## src/rtl/bcedn_unpool_pkg.sv

```systemverilog
// Shared types and constant helpers for the B-CEDNet unpooling stage.
package bcedn_unpool_pkg;

  typedef enum logic [2:0] {
    S_IDLE,
    S_PAD_TOP,
    S_FILL,
    S_IDX,
    S_EMIT,
    S_PAD_BOT,
    S_DONE
  } state_t;

  function automatic int clog2_min1(input int n);
    return (n > 2) ? $clog2(n) : 1;
  endfunction

  function automatic int grp_width(input int d, input int n_grp);
    return d / n_grp;
  endfunction

endpackage

```

## src/rtl/bcedn_line_buf.sv

```systemverilog
// One pooled row of pixels plus their max-pool indices; data and index lanes
// have their own enables so the index can land a cycle after its pixel.
module bcedn_line_buf #(
  parameter int W  = 8,
  parameter int D  = 64,
  parameter int IW = 8,
  parameter int AW = 3
) (
  input  logic          clk,
  input  logic          data_we,
  input  logic [AW-1:0] data_addr,
  input  logic [D-1:0]  data_wr,
  input  logic          idx_we,
  input  logic [AW-1:0] idx_addr,
  input  logic [IW-1:0] idx_wr,
  input  logic [AW-1:0] rd_addr,
  output logic [D-1:0]  rd_data,
  output logic [IW-1:0] rd_idx
);

  logic [IW+D-1:0] mem [W];

  always_ff @(posedge clk) begin
    if (data_we) mem[data_addr][D-1:0] <= data_wr;
    if (idx_we)  mem[idx_addr][IW+D-1:D] <= idx_wr;
  end

  assign rd_data = mem[rd_addr][D-1:0];
  assign rd_idx  = mem[rd_addr][IW+D-1:D];

endmodule

```

## src/rtl/bcedn_unpool_stream.sv

```systemverilog
// Unpooling stage: buffers one pooled row with its indices, then streams the
// upsampled, zero-bordered rows out in raster order.
module bcedn_unpool_stream
  import bcedn_unpool_pkg::*;
#(
  parameter int H                = 8,
  parameter int W                = 8,
  parameter int D                = 64,
  parameter int POOL_H           = 2,
  parameter int POOL_W           = 2,
  parameter int N_GRP            = 4,
  parameter int PAD              = 1,
  parameter int MODE             = 0,
  parameter int INDEX_ADDR_WIDTH = $clog2(H*W)
) (
  input  logic                                         clk,
  input  logic                                         rst,
  input  logic                                         start,
  input  logic                                         in_en,
  output logic                                         in_rdy,
  input  logic [D-1:0]                                 data_in,
  output logic                                         pindex_rd,
  output logic [INDEX_ADDR_WIDTH-1:0]                  pindex_rd_addr,
  input  logic [clog2_min1(POOL_H*POOL_W)*N_GRP-1:0]   pindex_in,
  output logic                                         out_en,
  output logic [D-1:0]                                 data_out,
  output logic                                         done,
  output logic [2:0]                                   dbg_state
);

  localparam int PW   = clog2_min1(POOL_H*POOL_W);
  localparam int IW   = PW*N_GRP;
  localparam int GW   = grp_width(D, N_GRP);
  localparam int NWIN = POOL_H*POOL_W;
  localparam int OW   = W*POOL_W + 2*PAD;
  localparam int PADN = PAD*OW;
  localparam int RW   = clog2_min1(H);
  localparam int CW   = clog2_min1(W);
  localparam int SRW  = clog2_min1(POOL_H);
  localparam int SCW  = clog2_min1(POOL_W);
  localparam int OCW  = clog2_min1(OW);
  localparam int PCW  = clog2_min1(PADN + 1);

  state_t state, state_nxt;
  logic [RW-1:0]  r, r_nxt;
  logic [CW-1:0]  c, c_nxt;
  logic [SRW-1:0] sr, sr_nxt;
  logic [SCW-1:0] sc, sc_nxt;
  logic [OCW-1:0] oc, oc_nxt;
  logic [PCW-1:0] pcnt, pcnt_nxt;
  logic           idx_pend_q;
  logic [CW-1:0]  idx_addr_q;
  logic           xfer, interior;
  logic [D-1:0]   rd_data, pix;
  logic [IW-1:0]  rd_idx;

  // Handshake: a pixel transfers on a rising clk edge where in_en & in_rdy;
  // in_rdy depends on state only, so in_en outside FILL is simply ignored.
  assign in_rdy         = (state == S_FILL);
  assign xfer           = in_en & in_rdy;
  assign pindex_rd      = xfer;
  assign pindex_rd_addr = xfer ? INDEX_ADDR_WIDTH'(int'(r)*W + int'(c)) : '0;
  assign interior       = (int'(oc) >= PAD) && (int'(oc) < PAD + W*POOL_W);
  assign dbg_state      = state;

  bcedn_line_buf #(.W(W), .D(D), .IW(IW), .AW(CW)) u_line_buf (
    .clk       (clk),
    .data_we   (xfer),
    .data_addr (c),
    .data_wr   (data_in),
    .idx_we    (idx_pend_q),
    .idx_addr  (idx_addr_q),
    .idx_wr    (pindex_in),
    .rd_addr   (c),
    .rd_data   (rd_data),
    .rd_idx    (rd_idx)
  );

  always_comb begin
    state_nxt = state;
    r_nxt     = r;
    c_nxt     = c;
    sr_nxt    = sr;
    sc_nxt    = sc;
    oc_nxt    = oc;
    pcnt_nxt  = pcnt;
    case (state)
      S_IDLE: if (start) state_nxt = (PAD > 0) ? S_PAD_TOP : S_FILL;
      S_PAD_TOP: begin
        if (pcnt == PCW'(PADN-1)) begin
          pcnt_nxt  = '0;
          state_nxt = S_FILL;
        end else pcnt_nxt = pcnt + 1'b1;
      end
      S_FILL: begin
        if (xfer) begin
          if (c == CW'(W-1)) begin
            c_nxt     = '0;
            state_nxt = S_IDX;
          end else c_nxt = c + 1'b1;
        end
      end
      S_IDX: state_nxt = S_EMIT;
      S_EMIT: begin
        if (interior) begin
          if (sc == SCW'(POOL_W-1)) begin
            sc_nxt = '0;
            c_nxt  = c + 1'b1;
          end else sc_nxt = sc + 1'b1;
        end
        // End of one output line: next sub-row, or next pooled row.
        if (oc == OCW'(OW-1)) begin
          oc_nxt = '0;
          c_nxt  = '0;
          sc_nxt = '0;
          if (sr == SRW'(POOL_H-1)) begin
            sr_nxt = '0;
            if (r == RW'(H-1)) begin
              r_nxt     = '0;
              state_nxt = (PAD > 0) ? S_PAD_BOT : S_DONE;
            end else begin
              r_nxt     = r + 1'b1;
              state_nxt = S_FILL;
            end
          end else sr_nxt = sr + 1'b1;
        end else oc_nxt = oc + 1'b1;
      end
      S_PAD_BOT: begin
        if (pcnt == PCW'(PADN-1)) begin
          pcnt_nxt  = '0;
          state_nxt = S_DONE;
        end else pcnt_nxt = pcnt + 1'b1;
      end
      S_DONE:  state_nxt = S_IDLE;
      default: state_nxt = S_IDLE;
    endcase
  end

  // A group passes its bits only when its index is in range and, in index
  // mode, points at the current window position.
  always_comb begin
    pix = '0;
    if (state == S_EMIT && interior) begin
      for (int g = 0; g < N_GRP; g++) begin
        if (int'(rd_idx[g*PW +: PW]) < NWIN &&
            (MODE == 1 || int'(rd_idx[g*PW +: PW]) == int'(sr)*POOL_W + int'(sc)))
          pix[g*GW +: GW] = rd_data[g*GW +: GW];
      end
    end
  end

  always_ff @(posedge clk) begin
    if (rst) begin
      state      <= S_IDLE;
      r          <= '0;
      c          <= '0;
      sr         <= '0;
      sc         <= '0;
      oc         <= '0;
      pcnt       <= '0;
      idx_pend_q <= 1'b0;
      idx_addr_q <= '0;
      out_en     <= 1'b0;
      data_out   <= '0;
      done       <= 1'b0;
    end else begin
      state      <= state_nxt;
      r          <= r_nxt;
      c          <= c_nxt;
      sr         <= sr_nxt;
      sc         <= sc_nxt;
      oc         <= oc_nxt;
      pcnt       <= pcnt_nxt;
      idx_pend_q <= xfer;
      idx_addr_q <= c;
      out_en     <= (state == S_PAD_TOP) || (state == S_EMIT) || (state == S_PAD_BOT);
      data_out   <= pix;
      done       <= (state == S_DONE);
    end
  end

endmodule

```

## config.mk

```make
export PLATFORM = asap7
export DESIGN_NAME = bcedn_unpool_stream
export DESIGN_NICKNAME = d
export VERILOG_FILES = /design/src/rtl/bcedn_unpool_pkg.sv /design/src/rtl/bcedn_line_buf.sv /design/src/rtl/bcedn_unpool_stream.sv
export SDC_FILE = /design/constraint.sdc
export NUM_CORES = 1
export LEC_CHECK = 0
export CORE_MARGIN = 1
export CORE_UTILIZATION = 35
export CORNER = TC
export DETAILED_ROUTE_END_ITERATION = 16
export DONT_BUFFER_PORTS = 1
export PLACE_DENSITY = 0.49
export SETUP_SLACK_MARGIN = 10.0
export SKIP_LAST_GASP = 1
export SYNTH_ARGS = -nofsm -noshare
export SYNTH_HDL_FRONTEND = slang
export SYNTH_SLANG_ARGS = --single-unit
```

## constraint.sdc

```tcl
# times in ps, capacitances in fF
create_clock -name clk -period 490 [get_ports clk]
set_input_delay 73.5 -clock clk [delete_from_list [all_inputs] [get_ports clk]]
set_output_delay 73.5 -clock clk [all_outputs]
set_load 5 [all_outputs]
```

==> implementation parameters <==
Parameter                              Value

Detailed routing
  Routed wire length    9.47 mm
  Number of DRC markers in iteration 0    652
  Detailed-route via count    27500
  Via count normalized by instance count    7.48
  Final ANT Viol Nets    0
  TritonRoute pass-1 iters    4
  Number of remaining DRC errors    0
  Routed WL per cell    2.57 microns

Place
  Buffers added on ports    0
  Area after detailed placement    423 sq um
  Final GP Congestion    0.539
  Dpl hpwl    5.59 mm

Synthesis
  Post-synthesis instance area    433 sq um
  Seq/Total Area, Yosys    45.1%
  Dominant cells by area after synthesis    DFFHQNx1_ASAP7_75t_R 45%, NOR2x1_ASAP7_75t_R 12%, AO21x1_ASAP7_75t_R 8.1%, OA211x2_ASAP7_75t_R 7.3%, NAND2x1_ASAP7_75t_R 6.5%
  Gate count after technology mapping    3356
  Distinct cell type count of the synthesized netlist    39
  Post-synthesis average cell area    0.129 sq um
  Net count after synthesis    3432
  Seq cells post-synth    670
  Most numerous cell types in the synthesized netlist    670 x DFFHQNx1_ASAP7_75t_R, 574 x NOR2x1_ASAP7_75t_R, 400 x AO21x1_ASAP7_75t_R, 347 x INVx1_ASAP7_75t_R, 321 x NAND2x1_ASAP7_75t_R
  Cell with the most instances after synthesis    DFFHQNx1_ASAP7_75t_R
  Number of synthesis warnings    1
  Dominant register cell in the synthesized netlist    DFFHQNx1_ASAP7_75t_R
  Async set-or-reset flop fraction in the synthesized netlist    0%
  Fraction of post-synthesis cell area in the top cell type by area    45.1%
  Post-synth top area cell    DFFHQNx1_ASAP7_75t_R

Pwr
  Power density relative to cell area    9780 mW/mm^2
  LEAKAGE    435 nW
  Max rail drop VDD    3.61 mV
  Total power    4.41 mW

Die
  Number of top-level pins    153
  Overall die width    37.2 microns
  Area of the die    0.00138 sq mm
  Initial core utilization    35.4%
  Floorplan core area    0.00122 sq mm
  Core Rows    129
  Height of the die    37.2 microns

Global routing
  M2 Usage GRT    19.5%
  GR Layer Usage M3    16.7%
  Pin count of the biggest net entering global routing    115
  First-pass GRT wire length    14.3 mm
  M4 capacity usage during global routing    1.47%
  Via count of the first global-routing pass    25400
  Grt total ovfl    0
  Most crowded layer after global routing    M2
  GRT Resource Usage Total    8.08%

STA
  Max Clock Skew    11.9 ps
  Post-layout min period    436 ps
  Final Hold Viols    0
  FMAX    2290 MHz
  Unrepaired setup endpoints after global routing    false
  Max_slew headroom    -0.581%
  Ratio of final minimum period to clock period    89.0%
  Slew of the pin with the lowest slew margin    322 ps
  Sum Neg Setup Slack    0 ps
  Final setup viols    0
  Max Slew Vio Count    10

Final layout
  Number of diodes    0
  Number of inserted filler cells in the final layout    5660
  Number of nets in the layout    3405
  FF+latch area    195 sq um
  Fraction of layout cells with a size suffix above 1    23.4%
  Layout area overhead    4.14%
  Area of combinational cells with multiple inputs    197 sq um
  Cell area after layout    451 sq um

Clock tree
  Buffer depth of the longest clock path    3
  H-tree Lvls    2
  Buffer type at the clock tree root    BUFx8_ASAP7_75t_R
  Count of clock tree sinks    670
  Clock tree from TritonCTS    built
  Insertion delay of the later-clocked pin in the worst-skew pair    101 ps
  Worst-path clk slew    18 ps
  Hold buffer count at cts    137
  Post-CTS Setup Inserts    0
  Gates resized, CTS repair    0
  Number of clock buffers inserted by TritonCTS    39

Status
  Violations in the final reports    slew limit
  Status    finished with violations

Worst setup path
  Worst EP arrival    526 ps
  Endpoint type of the worst setup path    register
  Largest driver fanout on the critical path    26
  Data required time at the worst endpoint    579 ps
  Kind of critical path    reg2reg
  Kind of launch point of the worst setup path    register

Flow run
  Max capacitance violation total    0

Hold path
  Hold Path Class    in2reg
[cell families after synthesis]
family	count (synthesis)	synth area share, %
xor gates and xnor gates	11	0.408
DFF	670	45.1
and+or+nand+nor	1177	24.3
buffers and inverters	610	9.46
AOI/OAI and AO/OA	888	20.7
[critical path, cell delays in order (launching register included)]
cell and delay (ps):
DFFHQNx1_ASAP7_75t_R 87, NAND2x2_ASAP7_75t_R 26, NOR2x2_ASAP7_75t_R 30, NAND2x2_ASAP7_75t_R 30, INVx5_ASAP7_75t_R 25, AND3x1_ASAP7_75t_R 74
BUFx3_ASAP7_75t_R 67, NOR2x1_ASAP7_75t_R 23, AO21x1_ASAP7_75t_R 25, BUFx2_ASAP7_75t_R 19
[layout by cell type, fill, tap and decap left out, types with 3 or more instances in the layout]
cell                  instances
NOR2x1_ASAP7_75t_R          574
OR3x1_ASAP7_75t_R           142
AND3x4_ASAP7_75t_R            3
INVx5_ASAP7_75t_R             5
NAND2x1_ASAP7_75t_R         321
AND4x1_ASAP7_75t_R           57
BUFx4f_ASAP7_75t_R            3
BUFx3_ASAP7_75t_R            18
INVx3_ASAP7_75t_R             8
XNOR2x2_ASAP7_75t_R           6
AO21x1_ASAP7_75t_R          400
AND2x2_ASAP7_75t_R           20
BUFx2_ASAP7_75t_R           145
OR4x1_ASAP7_75t_R            10
OA211x2_ASAP7_75t_R         272
BUFx8_ASAP7_75t_R             5
AOI211x1_ASAP7_75t_R          3
BUFx10_ASAP7_75t_R           11
XOR2x2_ASAP7_75t_R            5
INVx1_ASAP7_75t_R           346
BUFx16f_ASAP7_75t_R          36
INVx2_ASAP7_75t_R             3
DFFHQNx1_ASAP7_75t_R        667
AO21x2_ASAP7_75t_R          168
OAI21x1_ASAP7_75t_R          11
AND3x1_ASAP7_75t_R           36
OA21x2_ASAP7_75t_R           21
AO33x2_ASAP7_75t_R            8
BUFx6f_ASAP7_75t_R           25
AND3x2_ASAP7_75t_R            4
BUFx24_ASAP7_75t_R            4
[layout make-up]
type	instances	share of cell area, %
clock buffer	58	3.56
clock inverter	11	0.265
inverter	353	3.47
multi-input combinational	2076	43.6
sequential	670	43.4
tap	323	2.09
timing repair buffer	189	3.66
[through the flow]
stage / hold slack [ps] / utilization, % / worst slack, ps / std cells
2_1_floorplan: 64.2 / - / 170 / 3356
3_3_place_gp: 65.4 / 34.6 / 78.9 / 3470
3_5_place_dp: 65.2 / 34.6 / 73.6 / 3470
4_1_cts: 0.139 / 36.9 / 51.8 / 3676
5_1_grt: 0.394 / 36.9 / 39.5 / 3680
6_report: 7.77 / 36.9 / 53.8 / 3680
[sequential cells by signal, indices dropped and copies added (netlist names), named ones only]
signal	flops
u_line_buf.mem	576
data_out	64
oc	5
pcnt	5
c	3
dbg_state	3
idx_addr_q	3
r	3
done	1
idx_pend_q	1
out_en	1
sc	1
sr	1
[power breakdown]
group	switching [mW]	internal [mW]	total, mW
registers	0.141	1.93	2.07
logic	0.514	0.532	1.05
clock network	0.593	0.701	1.29
[routing by layer]
layer	part of all wire [%]	wire, microns
M5	2.2	208
M2	44	4120
M3	48	4590
M7	0	0
M6	0	0
M4	5.8	549
[path summary, 6_finish.rpt]
path | endpoint | depth (start not counted) | startpoint | slack (ps)
worst max register to register | u_line_buf.mem[7][10] | 9 | dbg_state[0] | 54
worst min-delay path | u_line_buf.mem[1][33] | 2 | data_in[33] | 8
worst min register to register | u_line_buf.mem[7][65] | 2 | u_line_buf.mem[7][65] | 66
worst max-delay path | u_line_buf.mem[7][10] | 9 | dbg_state[0] | 54
(Power assumes the default switching activity.)
